The PDK used here is ASAP7 with modified .lib files: the timing, capacitance and power values were changed, while the .lef, .gds and wire RC files are unchanged. All results below are for the modified .lib, and differ from what the original PDK gives.

--- config.mk ---
export PLATFORM = asap7
export DESIGN_NAME = field_seq_ctrl_flat
export DESIGN_NICKNAME = d
export VERILOG_FILES = /design/src/rtl/field_seq_ctrl_if.sv /design/src/rtl/field_seq_ctrl.sv /design/src/flat_wrapper.sv
export SDC_FILE = /design/constraint.sdc
export NUM_CORES = 1
export LEC_CHECK = 0
export BUFFER_PORTS_ARGS = -buffer_cell BUFx2_ASAP7_75t_R
export CORE_ASPECT_RATIO = 1.1
export CORE_UTILIZATION = 46
export CORNER = TC
export CTS_CLUSTER_DIAMETER = 40
export DETAILED_ROUTE_END_ITERATION = 12
export GPL_TIMING_DRIVEN = 0
export HOLD_SLACK_MARGIN = 6.0
export MAX_ROUTING_LAYER = M5
export PLACE_DENSITY = 0.8
export SYNTH_ARGS = -nofsm -noshare
export SYNTH_HDL_FRONTEND = slang
export SYNTH_SLANG_ARGS = --single-unit
export TC_NLDM_LIB_FILES = /design/modified/asap7sc7p5t_AO_RVT_TT_nldm_211120.lib /design/modified/asap7sc7p5t_INVBUF_RVT_TT_nldm_220122.lib /design/modified/asap7sc7p5t_OA_RVT_TT_nldm_211120.lib /design/modified/asap7sc7p5t_SIMPLE_RVT_TT_nldm_211120.lib /design/modified/asap7sc7p5t_SEQ_RVT_TT_nldm_220123.lib
export TNS_END_PERCENT = 1
--- constraint.sdc ---
# times in ps, capacitances in fF
create_clock -name i_clk -period 440 [get_ports i_clk]
set_input_delay 0 -clock i_clk [delete_from_list [all_inputs] [get_ports i_clk]]
set_output_delay 0 -clock i_clk [all_outputs]
set_load 0.5 [all_outputs]
--- src/rtl/field_seq_ctrl_if.sv ---
// ============================================================================
// Module      : field_seq_ctrl_if
// Description : Word/field handshake bundle between source, sequencer,
//               selector and field consumer.
// Revision    : 1.0
// ============================================================================
`default_nettype none

interface field_seq_ctrl_if;
    logic [15:0] i_word;
    logic        i_valid;
    logic        o_ready;
    logic [15:0] o_dp_data;
    logic [2:0]  i_dp_field;
    logic [2:0]  o_field;
    logic [1:0]  o_idx;
    logic        o_valid;
    logic        o_last;
    logic        i_ready;
    logic [4:0]  o_sum;
    logic        o_done;
    logic        o_busy;

    modport slave (
        input  i_word, i_valid, i_dp_field, i_ready,
        output o_ready, o_dp_data, o_field, o_idx, o_valid, o_last,
               o_sum, o_done, o_busy
    );

    modport master (
        output i_word, i_valid, i_dp_field, i_ready,
        input  o_ready, o_dp_data, o_field, o_idx, o_valid, o_last,
               o_sum, o_done, o_busy
    );
endinterface

`default_nettype wire

--- src/rtl/field_seq_ctrl.sv ---
// ============================================================================
// Module      : field_seq_ctrl
// Description : Steps an external registered field selector through fields
//               0..LAST_SEL of an accepted word and streams them out.
// Revision    : 1.0
// ============================================================================
`default_nettype none

module field_seq_ctrl #(
    parameter int LAST_SEL = 3
) (
    input  wire              i_clk,
    input  wire              i_rst,
    field_seq_ctrl_if.slave  bus
);

    localparam logic [1:0] c_last_idx = 2'(LAST_SEL);

    typedef enum logic [1:0] {
        S_IDLE  = 2'd0,
        S_ISSUE = 2'd1,
        S_CAPT  = 2'd2,
        S_OUT   = 2'd3
    } state_t;

    state_t      r_state, w_state_nxt;
    logic [13:0] r_word,  w_word_nxt;
    logic [1:0]  r_idx,   w_idx_nxt;
    logic [2:0]  r_field, w_field_nxt;
    logic [1:0]  r_oidx,  w_oidx_nxt;
    logic        r_last,  w_last_nxt;
    logic        r_valid, w_valid_nxt;
    logic [4:0]  r_sum,   w_sum_nxt;
    logic        r_done,  w_done_nxt;

    // Low two bits of the word are replaced by the select index downstream.
    wire [1:0] w_unused_bits = bus.i_word[1:0];

    always_ff @(posedge i_clk) begin
        if (i_rst) begin
            r_state <= S_IDLE;
            r_word  <= '0;
            r_idx   <= '0;
            r_field <= '0;
            r_oidx  <= '0;
            r_last  <= 1'b0;
            r_valid <= 1'b0;
            r_sum   <= '0;
            r_done  <= 1'b0;
        end else begin
            r_state <= w_state_nxt;
            r_word  <= w_word_nxt;
            r_idx   <= w_idx_nxt;
            r_field <= w_field_nxt;
            r_oidx  <= w_oidx_nxt;
            r_last  <= w_last_nxt;
            r_valid <= w_valid_nxt;
            r_sum   <= w_sum_nxt;
            r_done  <= w_done_nxt;
        end
    end

    always_comb begin
        w_state_nxt = r_state;
        w_word_nxt  = r_word;
        w_idx_nxt   = r_idx;
        w_field_nxt = r_field;
        w_oidx_nxt  = r_oidx;
        w_last_nxt  = r_last;
        w_valid_nxt = r_valid;
        w_sum_nxt   = r_sum;
        w_done_nxt  = 1'b0;
        case (r_state)
            S_IDLE: begin
                if (bus.i_valid) begin
                    w_word_nxt  = bus.i_word[15:2];
                    w_idx_nxt   = 2'd0;
                    w_sum_nxt   = 5'd0;
                    w_state_nxt = S_ISSUE;
                end
            end
            S_ISSUE: begin
                w_state_nxt = S_CAPT;
            end
            S_CAPT: begin
                // Selector output now reflects the select issued last cycle.
                w_field_nxt = bus.i_dp_field;
                w_oidx_nxt  = r_idx;
                w_last_nxt  = (r_idx == c_last_idx);
                w_sum_nxt   = r_sum + {2'b00, bus.i_dp_field};
                w_valid_nxt = 1'b1;
                w_state_nxt = S_OUT;
            end
            S_OUT: begin
                if (bus.i_ready) begin
                    w_valid_nxt = 1'b0;
                    if (r_idx == c_last_idx) begin
                        w_done_nxt  = 1'b1;
                        w_state_nxt = S_IDLE;
                    end else begin
                        w_idx_nxt   = r_idx + 2'd1;
                        w_state_nxt = S_ISSUE;
                    end
                end
            end
            default: begin
                w_state_nxt = S_IDLE;
            end
        endcase
    end

    assign bus.o_ready   = (r_state == S_IDLE) && !i_rst;
    assign bus.o_busy    = (r_state != S_IDLE);
    assign bus.o_dp_data = {r_word, r_idx};
    assign bus.o_field   = r_field;
    assign bus.o_idx     = r_oidx;
    assign bus.o_last    = r_last;
    assign bus.o_valid   = r_valid;
    assign bus.o_sum     = r_sum;
    assign bus.o_done    = r_done;

endmodule

`default_nettype wire

--- src/flat_wrapper.sv ---
// flat-port wrapper written by rule: the top's interface ports become plain ports
module field_seq_ctrl_flat 
#(
    parameter int LAST_SEL = 3
)
  (i_clk, i_rst, bus_i_word, bus_i_valid, bus_i_dp_field, bus_i_ready, bus_o_ready, bus_o_dp_data, bus_o_field, bus_o_idx, bus_o_valid, bus_o_last, bus_o_sum, bus_o_done, bus_o_busy);
  field_seq_ctrl_if bus_i ();
  input  wire i_clk;
  input  wire i_rst;
  input wire logic [$bits(bus_i.i_word)-1:0] bus_i_word;
  input wire logic [$bits(bus_i.i_valid)-1:0] bus_i_valid;
  input wire logic [$bits(bus_i.i_dp_field)-1:0] bus_i_dp_field;
  input wire logic [$bits(bus_i.i_ready)-1:0] bus_i_ready;
  output wire logic [$bits(bus_i.o_ready)-1:0] bus_o_ready;
  output wire logic [$bits(bus_i.o_dp_data)-1:0] bus_o_dp_data;
  output wire logic [$bits(bus_i.o_field)-1:0] bus_o_field;
  output wire logic [$bits(bus_i.o_idx)-1:0] bus_o_idx;
  output wire logic [$bits(bus_i.o_valid)-1:0] bus_o_valid;
  output wire logic [$bits(bus_i.o_last)-1:0] bus_o_last;
  output wire logic [$bits(bus_i.o_sum)-1:0] bus_o_sum;
  output wire logic [$bits(bus_i.o_done)-1:0] bus_o_done;
  output wire logic [$bits(bus_i.o_busy)-1:0] bus_o_busy;
  assign bus_i.i_word = bus_i_word;
  assign bus_i.i_valid = bus_i_valid;
  assign bus_i.i_dp_field = bus_i_dp_field;
  assign bus_i.i_ready = bus_i_ready;
  assign bus_o_ready = bus_i.o_ready;
  assign bus_o_dp_data = bus_i.o_dp_data;
  assign bus_o_field = bus_i.o_field;
  assign bus_o_idx = bus_i.o_idx;
  assign bus_o_valid = bus_i.o_valid;
  assign bus_o_last = bus_i.o_last;
  assign bus_o_sum = bus_i.o_sum;
  assign bus_o_done = bus_i.o_done;
  assign bus_o_busy = bus_i.o_busy;
  field_seq_ctrl #(.LAST_SEL(LAST_SEL)) u_core (.i_clk(i_clk), .i_rst(i_rst), .bus(bus_i));
endmodule
--- asap7_excerpts/config.mk ---
# Excerpt of asap7/config.mk
# A value set with ?= is a default, which the design's own settings replace.
export DONT_USE_CELLS          = *x1p*_ASAP7* *xp*_ASAP7*
export DONT_USE_CELLS          += SDF* ICG*
export IO_PLACER_H             ?= M4
export IO_PLACER_V             ?= M5
export MIN_ROUTING_LAYER       ?= M2
export MIN_CLK_ROUTING_LAYER   ?= M4
export MAX_ROUTING_LAYER       ?= M7
--- asap7_excerpts/tech.lef ---
# Excerpt of asap7/lef/asap7_tech_1x_201209.lef
LAYER M1
  TYPE ROUTING ;
  DIRECTION VERTICAL ;
  PITCH 0.036 ;
  WIDTH 0.018 ;
END M1
LAYER M2
  TYPE ROUTING ;
  DIRECTION HORIZONTAL ;
  WIDTH 0.018 ;
  PITCH 0.045 0.036 ;
END M2
LAYER M3
  TYPE ROUTING ;
  DIRECTION VERTICAL ;
  PITCH 0.036 ;
  WIDTH 0.018 ;
END M3
LAYER M4
  TYPE ROUTING ;
  DIRECTION HORIZONTAL ;
  PITCH 0.048 ;
  WIDTH 0.024 ;
END M4
LAYER M5
  TYPE ROUTING ;
  DIRECTION VERTICAL ;
  PITCH 0.048 ;
  WIDTH 0.024 ;
END M5
LAYER M6
  TYPE ROUTING ;
  DIRECTION HORIZONTAL ;
  PITCH 0.064 ;
  WIDTH 0.032 ;
END M6
LAYER M7
  TYPE ROUTING ;
  DIRECTION VERTICAL ;
  PITCH 0.064 ;
  WIDTH 0.032 ;
  TYPE ROUTING ;
  DIRECTION VERTICAL ;
END M7
# Excerpt of asap7/lef/asap7sc7p5t_28_R_1x_220121a.lef
SITE asap7sc7p5t
  CLASS CORE ;
  SIZE 0.054 BY 0.270 ;
END asap7sc7p5t
--- asap7_excerpts/setRC.tcl ---
# Excerpt of asap7/setRC.tcl
# Resistance in kohm and capacitance in fF, per um of wire. Final timing uses extracted values instead.
set_layer_rc -layer M2 -resistance 4.62311E-02 -capacitance 1.84542E-01
set_layer_rc -layer M3 -resistance 3.63251E-02 -capacitance 1.53955E-01
set_layer_rc -layer M4 -resistance 2.03083E-02 -capacitance 1.89434E-01
set_layer_rc -layer M5 -resistance 1.93005E-02 -capacitance 1.71593E-01
set_layer_rc -layer M6 -resistance 1.18619E-02 -capacitance 1.76146E-01
set_layer_rc -layer M7 -resistance 1.25311E-02 -capacitance 1.47030E-01
set_wire_rc -signal -resistance 3.23151E-02 -capacitance 1.73323E-01
set_wire_rc -clock -resistance 5.13971E-02 -capacitance 1.44549E-01
--- asap7_excerpts/modified/cells.lib ---
/* Modified .lib (not the original ASAP7 values) */
/* Excerpt of the modified library that the flow read. Cells: for some kinds of gate, the type with
   the most total area after synthesis of the first run. It also covers part of the worst setup path
   after synthesis of the first run. Delay tables are given for some arcs of that path, cut to the
   rows and columns near its slews and loads. Of an arc's conditions, only those that set its delay
   on the path are kept. The other tables are samples, cut to their first index points. All files
   have the units and conditions of the first. Everything else is left out. */
/* /design/modified/asap7sc7p5t_AO_RVT_TT_nldm_211120.lib (modified) */
library (asap7sc7p5t_AO_RVT_TT_nldm_211120) {
  delay_model : table_lookup;
  capacitive_load_unit (1,ff);
  leakage_power_unit : "1pW";
  time_unit : "1ps";
  voltage_unit : "1V";
  nom_voltage : 0.7;
  lu_table_template (delay_template_7x7_x1) {
    variable_1 : input_net_transition;
    variable_2 : total_output_net_capacitance;
  }
  cell (AO21x1_ASAP7_75t_R) {
    area : 0.08748;
    leakage_power () {
      value : 80.0798;
    }
    pin (Y) {
      direction : output;
      function : "(A1 * A2) + (B)";
      max_capacitance : 46.08;
      timing () {
        related_pin : "A1";
        timing_sense : positive_unate;
        timing_type : combinational;
        cell_rise (delay_template_7x7_x1) {
          index_1 ("5, 10, 20");
          index_2 ("0.72, 1.44");
          values ( \
            "30.123, 36.0354", \
            "32.1246, 38.0341", \
            "35.8013, 41.717" \
          );
        }
      }
    }
    pin (A1) {
      direction : input;
      capacitance : 0.489302;
    }
    pin (A2) {
      direction : input;
      capacitance : 0.501618;
    }
    pin (B) {
      direction : input;
      capacitance : 0.502249;
    }
  }
}
/* /design/modified/asap7sc7p5t_INVBUF_RVT_TT_nldm_220122.lib (modified) */
library (asap7sc7p5t_INVBUF_RVT_TT_nldm_211120) {
  lu_table_template (delay_template_7x7_x1) {
    variable_1 : input_net_transition;
    variable_2 : total_output_net_capacitance;
  }
  power_lut_template (power_template_7x7_x1) {
    variable_1 : input_transition_time;
    variable_2 : total_output_net_capacitance;
  }
  cell (BUFx2_ASAP7_75t_R) {
    area : 0.0729;
    leakage_power () {
      value : 95.4982;
    }
    pin (Y) {
      direction : output;
      function : "A";
      max_capacitance : 92.16;
      timing () {
        related_pin : "A";
        timing_sense : positive_unate;
        timing_type : combinational;
        cell_rise (delay_template_7x7_x1) {
          index_1 ("5, 10, 20");
          index_2 ("1.44, 2.88");
          values ( \
            "28.7937, 34.4311", \
            "31.8162, 37.3351", \
            "37.3089, 42.8652" \
          );
        }
      }
    }
    pin (A) {
      direction : input;
      capacitance : 0.427423;
    }
  }
  cell (INVx1_ASAP7_75t_R) {
    area : 0.04374;
    leakage_power () {
      value : 28.6489;
    }
    pin (Y) {
      direction : output;
      function : "!A";
      max_capacitance : 46.08;
      timing () {
        related_pin : "A";
        timing_sense : negative_unate;
        timing_type : combinational;
        cell_fall (delay_template_7x7_x1) {
          index_1 ("40, 80, 160, 320");
          index_2 ("0.72, 1.44");
          values ( \
            "16.8516, 22.6347", \
            "22.044, 30.1217", \
            "28.5985, 39.6734", \
            "36.3314, 51.4336" \
          );
        }
      }
      internal_power () {
        related_pin : "A";
        rise_power (power_template_7x7_x1) {
          index_1 ("5, 10, 20");
          index_2 ("0.72, 1.44");
          values ( \
            "0.12036, 0.123509", \
            "0.115075, 0.118046", \
            "0.113221, 0.115099" \
          );
        }
      }
    }
    pin (A) {
      direction : input;
      capacitance : 0.694319;
    }
  }
}
/* /design/modified/asap7sc7p5t_OA_RVT_TT_nldm_211120.lib (modified) */
library (asap7sc7p5t_OA_RVT_TT_nldm_211120) {
  lu_table_template (delay_template_7x7_x1) {
    variable_1 : input_net_transition;
    variable_2 : total_output_net_capacitance;
  }
  power_lut_template (power_template_7x7_x1) {
    variable_1 : input_transition_time;
    variable_2 : total_output_net_capacitance;
  }
  cell (OA211x2_ASAP7_75t_R) {
    area : 0.11664;
    leakage_power () {
      value : 101.405;
    }
    pin (Y) {
      direction : output;
      function : "(A1 * B * C) + (A2 * B * C)";
      max_capacitance : 92.16;
      internal_power () {
        related_pin : "C";
        when : "(!A1 * A2 * B)";
        rise_power (power_template_7x7_x1) {
          index_1 ("5, 10");
          index_2 ("1.44, 2.88, 5.76");
          values ( \
            "0.124067, 0.128142, 0.133349", \
            "0.122767, 0.126934, 0.132499" \
          );
        }
      }
    }
    pin (A1) {
      direction : input;
      capacitance : 0.517378;
    }
    pin (A2) {
      direction : input;
      capacitance : 0.547922;
    }
    pin (B) {
      direction : input;
      capacitance : 0.417441;
    }
    pin (C) {
      direction : input;
      capacitance : 0.428721;
    }
  }
  cell (OAI22x1_ASAP7_75t_R) {
    area : 0.1458;
    pin (Y) {
      direction : output;
      function : "(!A1 * !A2) + (!B1 * !B2)";
      max_capacitance : 46.08;
      timing () {
        related_pin : "A1";
        timing_sense : negative_unate;
        timing_type : combinational;
        when : "(!A2 * B1 * !B2)";
        cell_rise (delay_template_7x7_x1) {
          index_1 ("20, 40, 80");
          index_2 ("0.72, 1.44");
          values ( \
            "15.792, 19.48", \
            "19.5924, 23.9503", \
            "25.0914, 30.587" \
          );
        }
      }
    }
    pin (A1) {
      direction : input;
      capacitance : 1.13449;
    }
    pin (A2) {
      direction : input;
      capacitance : 1.28069;
    }
    pin (B1) {
      direction : input;
      capacitance : 1.03747;
    }
    pin (B2) {
      direction : input;
      capacitance : 1.1891;
    }
  }
}
/* /design/modified/asap7sc7p5t_SIMPLE_RVT_TT_nldm_211120.lib (modified) */
library (asap7sc7p5t_SIMPLE_RVT_TT_nldm_211120) {
  lu_table_template (delay_template_7x7_x1) {
    variable_1 : input_net_transition;
    variable_2 : total_output_net_capacitance;
  }
  cell (AND2x2_ASAP7_75t_R) {
    area : 0.08748;
    leakage_power () {
      value : 74.893;
    }
    pin (Y) {
      direction : output;
      function : "(A * B)";
      max_capacitance : 92.16;
      timing () {
        related_pin : "B";
        timing_sense : positive_unate;
        timing_type : combinational;
        cell_rise (delay_template_7x7_x1) {
          index_1 ("10, 20, 40, 80");
          index_2 ("1.44, 2.88");
          values ( \
            "33.8776, 39.6823", \
            "38.7851, 44.5469", \
            "46.9888, 52.8916", \
            "57.8397, 63.8067" \
          );
        }
        cell_fall (delay_template_7x7_x1) {
          index_1 ("10, 20, 40");
          index_2 ("1.44, 2.88");
          values ( \
            "33.3236, 38.3333", \
            "39.2397, 44.2169", \
            "49.6405, 54.7904" \
          );
        }
      }
    }
    pin (A) {
      direction : input;
      capacitance : 0.531659;
    }
    pin (B) {
      direction : input;
      capacitance : 0.578954;
    }
  }
  cell (FAx1_ASAP7_75t_R) {
    area : 0.20412;
    leakage_power () {
      value : 144.289;
    }
    pin (CON) {
      direction : output;
      function : "(!A * !B) + (!A * !CI) + (!B * !CI)";
      max_capacitance : 46.08;
      timing () {
        related_pin : "CI";
        timing_sense : negative_unate;
        timing_type : combinational;
        when : "(A * !B)";
        cell_fall (delay_template_7x7_x1) {
          index_1 ("80, 160, 320");
          index_2 ("0.72, 1.44, 2.88");
          values ( \
            "61.6183, 74.7844, 96.6034", \
            "79.7495, 97.7995, 126.581", \
            "102.827, 126.838, 165.999" \
          );
        }
      }
    }
    pin (SN) {
      direction : output;
      function : "(A * B * !CI) + (A * !B * CI) + (!A * B * CI) + (!A * !B * !CI)";
      max_capacitance : 46.08;
      timing () {
        related_pin : "CON";
        timing_sense : negative_unate;
        timing_type : combinational_rise;
        when : "(!A * !B * CI)";
        cell_rise (delay_template_7x7_x1) {
          index_1 ("80, 160");
          index_2 ("0.72, 1.44, 2.88");
          values ( \
            "55.3429, 70.4581, 94.1137", \
            "73.4973, 93.6166, 125.902" \
          );
        }
      }
    }
    pin (A) {
      direction : input;
      capacitance : 2.06446;
    }
    pin (B) {
      direction : input;
      capacitance : 2.25628;
    }
    pin (CI) {
      direction : input;
      capacitance : 1.68874;
    }
  }
  cell (NAND2x1_ASAP7_75t_R) {
    area : 0.08748;
    leakage_power () {
      value : 65.6896;
    }
    pin (Y) {
      direction : output;
      function : "(!A) + (!B)";
      max_capacitance : 46.08;
      timing () {
        related_pin : "A";
        timing_sense : negative_unate;
        timing_type : combinational;
        cell_rise (delay_template_7x7_x1) {
          index_1 ("5, 10");
          index_2 ("0.72, 1.44");
          values ( \
            "18.1599, 23.3473", \
            "21.1619, 26.5195" \
          );
        }
      }
    }
    pin (A) {
      direction : input;
      capacitance : 0.891165;
    }
    pin (B) {
      direction : input;
      capacitance : 0.891298;
    }
  }
  cell (NOR2x1_ASAP7_75t_R) {
    area : 0.08748;
    leakage_power () {
      value : 62.3677;
    }
    pin (Y) {
      direction : output;
      function : "(!A * !B)";
      max_capacitance : 46.08;
      timing () {
        related_pin : "A";
        timing_sense : negative_unate;
        timing_type : combinational;
        cell_rise (delay_template_7x7_x1) {
          index_1 ("5, 10");
          index_2 ("0.72, 1.44");
          values ( \
            "13.0096, 16.9424", \
            "15.1173, 19.0811" \
          );
        }
      }
    }
    pin (A) {
      direction : input;
      capacitance : 0.941278;
    }
    pin (B) {
      direction : input;
      capacitance : 0.956149;
    }
  }
  cell (OR4x1_ASAP7_75t_R) {
    area : 0.10206;
    leakage_power () {
      value : 47.0783;
    }
    pin (Y) {
      direction : output;
      function : "(A) + (B) + (C) + (D)";
      max_capacitance : 46.08;
      timing () {
        related_pin : "A";
        timing_sense : positive_unate;
        timing_type : combinational;
        cell_rise (delay_template_7x7_x1) {
          index_1 ("5, 10");
          index_2 ("0.72, 1.44");
          values ( \
            "26.993, 33.1244", \
            "30.3828, 36.4852" \
          );
        }
      }
    }
    pin (A) {
      direction : input;
      capacitance : 0.596175;
    }
    pin (B) {
      direction : input;
      capacitance : 0.551855;
    }
    pin (C) {
      direction : input;
      capacitance : 0.547777;
    }
    pin (D) {
      direction : input;
      capacitance : 0.567232;
    }
  }
}
/* /design/modified/asap7sc7p5t_SEQ_RVT_TT_nldm_220123.lib (modified) */
library (asap7sc7p5t_SEQ_RVT_TT_nldm_220123) {
  lu_table_template (delay_template_7x7) {
    variable_1 : input_net_transition;
    variable_2 : total_output_net_capacitance;
  }
  power_lut_template (passive_power_template_7x1) {
    variable_1 : input_transition_time;
  }
  cell (DFFHQNx1_ASAP7_75t_R) {
    area : 0.2916;
    leakage_power () {
      value : 112.571;
    }
    pin (QN) {
      direction : output;
      function : "IQN";
      max_capacitance : 46.08;
      timing () {
        related_pin : "CLK";
        timing_sense : non_unate;
        timing_type : rising_edge;
        cell_rise (delay_template_7x7) {
          index_1 ("5, 10, 20");
          index_2 ("2.88, 5.76");
          values ( \
            "94.3179, 115.344", \
            "97.0559, 118.079", \
            "102.205, 123.23" \
          );
        }
      }
    }
    pin (CLK) {
      direction : input;
      capacitance : 0.370294;
      internal_power () {
        when : "(!D * !QN)";
        fall_power (passive_power_template_7x1) {
          index_1 ("5, 10");
          values ( \
            "0.447593, 0.444916" \
          );
        }
      }
    }
    pin (D) {
      direction : input;
      capacitance : 0.435881;
    }
    ff (IQN,IQNN) {
      clocked_on : "CLK";
      next_state : "!D";
    }
  }
}
Results with the modified .lib:
Word-level counts from Yosys, hierarchy flattened

Cells that the tools add are included.
Widths: inputs -> output; s select.

Register bits after elaboration: 31
Input port bits: 23
Output and inout port bits: 31
Logic and storage cells: 46

$add $sub $neg: 2
Equality and inequality tests: 7
Multiplexer cells: 13
Bitwise operators: 2
Reduce and logical (&&, ||, !) cells: 13

Operators by type and width:

| kind                | number |
|---|---|
| $mux 2              | 5 |
| $pmux 5 s2          | 1 |
| $pmux 2 s4          | 1 |
| $reduce_and 2->1    | 4 |
| $reduce_bool 2->1   | 4 |
| $eq 2x2->1 const B  | 3 |
| $ne 2x2->1 const B  | 3 |
| $add 5x3->5         | 1 |
| $mux 5              | 1 |
| $pmux 2 s2          | 1 |
| $reduce_and 4->1    | 1 |
| $mux 1              | 3 |
| $reduce_or 3->1     | 1 |
| $add 2x1->2 const B | 1 |
| $eq 2x1->1 const B  | 1 |
| $logic_not 2->1     | 1 |
| $not 1->1           | 2 |
| $pmux 1 s2          | 1 |
| $logic_and 1x1->1   | 1 |
| $logic_not 1->1     | 1 |

Longest topological paths before layout

Gate-level depths: netlist of the first run.

Word-level depth: 4
Depth in mapped cells: 7
Mapped depth without buffers: 7

Worst setup path before layout of the first run

OpenSTA, ideal clock, no wires.

Path type: reg-to-reg
Start: register u_core.r_sum[0] (netlist: u_core.bus.o_sum[0])
End: register u_core.r_sum[2] (netlist: u_core.bus.o_sum[2])
Data arrival time: 477.2 ps
Data required time: 407.4 ps
Slack: -69.8 ps
Cell stages (with the launch flop): 8
Buffers on the path: 0
Clock period less this slack: 509.8 ps
Cells stage by stage: DFFHQNx1 > INVx1 > AND2x2 > FAx1 > FAx1 > INVx1 > OAI22x1 > AND2x2

Word-level cells in the longest chain between the ends: 2

Ends and longest elaborated chain:

| what                   | RTL line             | RTL |
|---|---|---|
| from (decl)            | field_seq_ctrl.sv:33 | `logic [4:0] r_sum, w_sum_nxt;` |
| from (signal assigned) | field_seq_ctrl.sv:58 | `r_sum <= w_sum_nxt;` |
| $add 5x3->5            | field_seq_ctrl.sv:90 | `w_sum_nxt = r_sum + {2'b00, bus.i_dp_field};` |
| $pmux 5 s2             | field_seq_ctrl.sv:73 | `case (r_state)` |

Every way passes these cells.
A chain may end at the register's enable or synchronous reset.

Worst setup path after layout of the first run

Ends and elaborated chain as after synthesis.

The excerpt's cells in the synthesized netlist of the first run

Cells by type:

| cell                          | number | total area (µm²) |
|---|---|---|
| DFFHQNx1                      | 31     | 9.040 |
| OA211x2                       | 24     | 2.799 |
| INVx1                         | 37     | 1.618 |
| NAND2x1                       | 14     | 1.225 |
| NOR2x1                        | 7      | 0.612 |
| BUFx2                         | 8      | 0.583 |
| AO21x1                        | 6      | 0.525 |
| AND2x2                        | 5      | 0.437 |
| FAx1                          | 2      | 0.408 |
| OR4x1                         | 3      | 0.306 |
| OAI22x1                       | 2      | 0.292 |
| types not in the excerpt (12) | 26     | 3.237 |
| all cells                     | 165    | 21.083 |

Slew, load and delay along the worst setup path after synthesis of the first run

OpenSTA, ideal clock, no wires.

Path type: reg-to-reg
Clock arrival at the launching flip-flop: 0.0 ps

Arcs:

| cell     | pins      | edges        | slew at the input (ps) | load (fF) | cell delay (ps) |
|---|---|---|---|---|---|
| DFFHQNx1 | CLK -> QN | rise -> rise | 0.0                    | 3.16      | 93.7 |
| INVx1    | A -> Y    | rise -> fall | 62.4                   | 1.08      | 23.3 |
| AND2x2   | B -> Y    | fall -> fall | 26.4                   | 1.69      | 43.4 |
| FAx1     | CI -> CON | fall -> rise | 17.7                   | 2.77      | 74.9 |
| FAx1     | CI -> CON | rise -> fall | 132.2                  | 1.55      | 91.8 |
| FAx1     | CON -> SN | fall -> rise | 111.3                  | 0.69      | 61.8 |
| INVx1    | A -> Y    | rise -> fall | 100.1                  | 1.13      | 28.8 |
| OAI22x1  | A1 -> Y   | fall -> rise | 34.3                   | 0.58      | 17.7 |
| AND2x2   | B -> Y    | rise -> rise | 37.6                   | 0.44      | 41.9 |

Data arrival time: 477.2 ps
Data required time: 407.4 ps
Slack: -69.8 ps

Results with the modified .lib:
==> run metrics, run 1 <==
Synth Area per Inst about 0.13 um2; worst vdd ir 0.00126 V; syn nets 190; Core Rows 25; Pleak around 18 nW; CP startpoint u_core.bus.o_sum[0]$_SDFFE_PP0P_; Max Fclk about 2000 MHz; post-synth cell types 23; P&R area growth vs syn 47.1%; Clock transition at path regs ~48 ps; worst min-delay path category in -> reg; Fill cells 240; Skew-Pair Late Insertion Delay 87 ps; DIE AREA around 77 um2; Max stage delay on crit path roughly 150 ps; GP Congestion between 0.5 and 0.6; CTS max path bufs 2; worst slew pin tran about 130 ps; P per Cell Area between 5000 and 6000 nW/um2; #FFs+latches synth 31; routed vias/inst 5.47; Mapped Area 21.1 um2; DR vias 1,801; Crit Path Class reg -> reg; crit end category flip-flop; Setup crit start kind flip-flop; sequential share of power 45.1%; Async S/R FF share, synth 0%; CTS Buf Count 5; sequential area share after synthesis a little over two fifths; iteration-0 DRC count of the detailed router between 40 and 50; final setup fails 3; Final HPWL DP roughly 300 um; worst path required time 512 ps; Antenna Cells 0; Int Pwr ~120 uW; Final Hold Fails 0; failing checks setup timing; Core ar. 43.4 um2; sw frac 30.5%; Final min period slightly below 500 ps; Mapped Cells roughly 170; hold_sp bus_i_ready; RSZ-0062 raised after global routing true; RR Startpoint u_core.bus.o_sum[0]$_SDFFE_PP0P_; mean routed wirelength per cell 1.40 um; CTS tree built; worst path cell trace INVx1, AND2x2, FAx1, FAx1, INVx1, OAI22x1, AND2x2; # IOs 54; Post-synth top flop DFFHQNx1; Antenna Nets Post-Route 0; Final WS setup -56.3 ps; Combinational Power Share 28.4%; Final Skew roughly 9.0 ps; Warnings, synthesis 1; Max H-tree Level 2; crit-path max FO 2; Final Max Tran Viols 0; I/O Buffers 50; GRT Util Overall a little over a tenth; placed cell area 26.2 um2; global-route wire length before repair between 700 and 800 um; largest net degree at the start of global routing 12; CP Data Arrival Time 569 ps; status finished with violations; Die Y roughly 9.1 um; final period utilization 113%; Root Driver BUFx2; Nets 303; number of remaining DRC errors 0; Initial Util 48.6%; MaxCap Viol Count 0; design area 31.0 um2; WL final 461 um; first-pass iteration count of the detailed router 3; share of layout cells above drive strength 1 approximately 60%; grt total ovfl 0; clock sink total 31; Clock Power Share 26.5%; Net Switching around 51 uW; Max-Slew Margin vs Limit 60.7%; Crit-path slowest cell FAx1; Fin Setup TNS -102 ps; Die Wd 8.45 um; vias in the first global route ~1,800
[metrics by stage]
step                      power (mW)  std cells  utilization [%]  setup slack [ps]  hold WS [ps]
after floorplan                0.106        165                -             -69.8          18.4
after detailed placement       0.118        265             60.4             -91.3          42.8
after global placement         0.118        265             60.4             -89.4          42.0
after global routing           0.175        329             71.5             -82.6          9.34
after CTS                      0.169        329             71.5             -76.2          7.66
final                          0.168        329             71.5             -56.3          12.0
[routing by layer]
layer  vias up  global-route usage, %  routed length, um
M1         751                      -                  -
M2         936                   16.2                172
M3          88                   16.7                226
M4          26                   3.60                 44
M5           0                   2.87                 17
M6           0                      -                  0
M7           -                      -                  0
[power groups by stage]
stage	Clock [mW]	Sequential, mW	Combinational (mW)
2_1_floorplan	0	0.0785	0.0275
3_3_place_gp	0	0.0788	0.0389
3_5_place_dp	0	0.0789	0.0392
4_1_cts	0.0454	0.0759	0.0477
5_1_grt	0.0475	0.0763	0.0509
6_report	0.0446	0.0759	0.0479
[final timing paths]
kind	cells after the start	slack [ps]	endpoint
worst max-delay path	7	-56	u_core.bus.o_sum[2]$_SDFFE_PP0P_
worst min-delay path	5	12	u_core.bus.o_valid$_SDFFE_PP0P_
worst max register to register	7	-56	u_core.bus.o_sum[2]$_SDFFE_PP0P_
worst min register to register	2	107	u_core.bus.o_last$_SDFFE_PP0P_
[state kept, by name (all words and copies together) (netlist names), 2 cells and up]
| register | cells |
|---|---|
| u_core.bus.o_sum | 5 |
| u_core.r_idx | 2 |
| u_core.bus.o_idx | 2 |
| u_core.r_state | 2 |
| u_core.r_word | 14 |
| u_core.bus.o_field | 3 |
[cells in the final DEF (no fill, tap or decap), drive strengths merged]
cell and n:
OR4 3, NAND2 16, AO221 1, AO22 1, AO21 6, DFFHQN 31
AOI21 1, AND3 4, MAJ 1, OR2 1, AND2 5, OA211 24
INV 39, OAI22 2, BUF 125, OA21 8, FA 2, OR3 2
NOR2 7
[cell type report]
type	instances	area [um2]	area share, %
inverters	37	1.62	5.22
clock inverters	2	0.131	0.423
flip-flops and latches	31	9.04	29.1
plain buffers	13	1.50	4.84
repair buffers	106	7.76	25.0
clock buffers	6	0.569	1.83
well taps	50	1.46	4.70
multi-input cells	84	8.94	28.8
[logic make-up after synthesis]
kind of cell / count (synthesis) / share of synthesized area, %
compound gates: 43 / 22.9
flops: 31 / 42.9
fa+ha+maj: 3 / 2.56
simple gates: 38 / 16.9
buf+inv: 50 / 14.7
[cells in the mapped netlist, types with 3 or more instances]
| cell type | number | share of area [%] |
|---|---|---|
| AND2x2 | 5 | 2.1 |
| AND3x1 | 4 | 1.7 |
| AO21x1 | 6 | 2.5 |
| BUFx2 | 8 | 2.8 |
| DFFHQNx1 | 31 | 43 |
| INVx1 | 37 | 7.7 |
| NAND2x1 | 14 | 5.8 |
| NOR2x1 | 7 | 2.9 |
| OA211x2 | 24 | 13 |
| OA21x2 | 8 | 3.9 |
| OR4x1 | 3 | 1.5 |
[critical path, delay by kind of cell (launching register included)]
| family | cells | cell delay [ps] |
|---|---|---|
| DFF | 1 | 101 |
| AOI/OAI and AO/OA | 1 | 20 |
| and+or+nand+nor | 2 | 87 |
| buffers and inverters | 2 | 50 |
| adders and majority gates | 2 | 224 |
[what timing repair did]
item / in CTS / in global routing
setup buffers: 2 / 0
endpoints found under the setup margin: 3 / 3
resized for setup: 1 / 0
hold buffers: 54 / 0
endpoints found under the hold margin: 22 / 0
pin swaps: 4 / 1
Power figures use the tool's default switching activity.
==> run 2: changes to the inputs <==
Settings changed: SETUP_SLACK_MARGIN set to 40.0.
Results with the modified .lib:
==> run metrics, run 2 (synthesis results as in run 1) <==
Initial Util 48.6% (unchanged); crit end category flip-flop (unchanged); Die Y 9.10 um (unchanged); worst path required time 514 ps (was 512 ps); Finished Layout Cells 329 (unchanged); clock sink total 31 (unchanged); share of layout cells above drive strength 1 60.2% (unchanged); DR vias 1,836 (was 1,801); CTS max path bufs 2 (unchanged); Nets 303 (unchanged); Die Wd 8.45 um (unchanged); dpl cells 265 (unchanged); DIE AREA 76.9 um2 (unchanged); global-route wire length before repair 798 um (was 768 um); number of remaining DRC errors 0 (unchanged); Final WS setup -59.6 ps (was -56.3 ps); final period utilization 114% (was 113%); Final Skew 8.60 ps (was 9.04 ps); vias in the first global route 1,802 (was 1,796); Antenna Nets Post-Route 0 (unchanged); Core ar. 43.4 um2 (unchanged); GRT Util Overall 11.0% (was 10.5%); Final Hold Fails 0 (unchanged); Final HPWL DP 309 um (unchanged); GP Congestion 0.548 (unchanged); Antenna Cells 0 (unchanged); Setup crit start kind flip-flop (unchanged); largest net degree at the start of global routing 12 (unchanged); routed vias/inst 5.58 (was 5.47); routing usage on M3 17.9% (was 16.7%); M4 usage in global routing 3.38% (was 3.60%); Crit Path Class reg -> reg (unchanged); Clock transition at path regs 49 ps (was 48 ps); Skew-Pair Late Insertion Delay 87 ps (about the same); Max Fclk 2000 MHz (was 2020 MHz); P per Cell Area 5400 nW/um2 (was 5430 nW/um2); mean routed wirelength per cell 1.47 um (was 1.40 um); Core Rows 25 (unchanged); design area 31.0 um2 (unchanged); worst slew pin tran 128 ps (was 126 ps); status finished with violations (unchanged); Max H-tree Level 2 (unchanged); Final min period 500 ps (was 496 ps); P&R area growth vs syn 47.1% (unchanged); worst vdd ir 0.00126 V (about the same); CP Data Arrival Time 573 ps (was 569 ps); Power, Total 167 uW (was 168 uW); Root Driver BUFx2 (unchanged); final setup fails 3 (unchanged); first-pass iteration count of the detailed router 3 (unchanged); Final Max Tran Viols 0 (unchanged); Most Used Layer, Global Route M3 (unchanged); Max-Slew Margin vs Limit 59.9% (was 60.7%); worst min-delay path category in -> reg (unchanged); GR M2 Demand/Resource 17.0% (was 16.2%); failing checks setup timing (unchanged); most common cell after layout, fill and taps aside BUFx2 (unchanged); RSZ-0062 raised after global routing true (unchanged); WL final 483 um (was 461 um); placed cell area 26.2 um2 (unchanged); CTS Buf Count 5 (unchanged); # IOs 54 (unchanged); grt total ovfl 0 (unchanged); crit-path max FO 2 (unchanged); CTS tree built (unchanged); Reg with most FFs u_core.r_word (unchanged); I/O Buffers 50 (unchanged); MaxCap Viol Count 0 (unchanged); most frequent cells in the layout BUFx2 (116), INVx1 (37), DFFHQNx1 (31), OA211x2 (24), NAND2x1 (14) (unchanged); Pleak 17.7 nW (was 18.0 nW); iteration-0 DRC count of the detailed router 41 (was 44); max FFs per register 14 (unchanged)
-- run 2: cell counts in the layout (fill, tap and decap cells not counted) --
Identical to the previous run, type by type.
-- run 2: area by class of cell --
type,count,area [um2]
Clock buffer,6,0.569
Fill cell,233,12.4
Sequential cell,31,9.04
Timing Repair Buffer,106,7.76
Tap cell,50,1.46
Inverter,37,1.62
Buffer,13,1.50
Clock inverter,2,0.131
Multi-Input combinational cell,84,8.94
-- run 2: layer usage --
metal	routed length [um]	share of wire [%]	vias to the layer above
M7	0	0	-
M6	0	0	0
M5	17	3.5	0
M4	46	9.5	28
M3	240	50	110
M2	179	37	947
M1	-	-	751
-- run 2: final timing paths --
kind / endpoint / slack [ps] / cells past startpoint / startpoint
max reg2reg: u_core.bus.o_sum[2]$_SDFFE_PP0P_ / -60 / 7 / u_core.bus.o_sum[0]$_SDFFE_PP0P_
min: u_core.bus.o_sum[0]$_SDFFE_PP0P_ / 10 / 5 / bus_i_dp_field[0]
max: u_core.bus.o_sum[2]$_SDFFE_PP0P_ / -60 / 7 / u_core.bus.o_sum[0]$_SDFFE_PP0P_
min reg2reg: u_core.bus.o_last$_SDFFE_PP0P_ / 107 / 2 / u_core.bus.o_last$_SDFFE_PP0P_
-- run 2: where the power goes --
part / switching, mW / leakage, nW / internal (mW)
Sequential: 0.00434 / 3.40 / 0.0716
Clock: 0.0256 / 0.525 / 0.0191
Combinational: 0.0214 / 13.8 / 0.0254
Total: 0.0514 / 17.7 / 0.116
-- run 2: timing repair --
action / 4_1_cts / 5_1_grt
pin swaps: 4 / 1
gates cloned: 0 / 0
hold endpoints to repair: 22 / 0
gates resized for setup: 1 / 0
setup buffers: 2 / 0
endpoints found under the setup margin: 4 / 4
hold buffers: 54 / 0
-- run 2: stage by stage --
step | TNS (ps) | hold WS (ps) | setup slack [ps] | util [%]
3_5_place_dp | -157 | 42.8 | -91.3 | 60.4
2_1_floorplan | -108 | 18.4 | -69.8 | -
5_1_grt | -161 | 7.64 | -85.4 | 71.5
4_1_cts | -149 | 6.11 | -76.2 | 71.5
3_3_place_gp | -156 | 42.0 | -89.4 | 60.4
6_report | -112 | 9.55 | -59.6 | 71.5
-- run 2: worst max-delay path: stages, from the launching register on --
cell and delay [ps]:
DFFHQNx1 102, INVx1 21, AND2x2 43, FAx1 72, FAx1 155, INVx1 30
OAI22x1 20, AND2x2 44
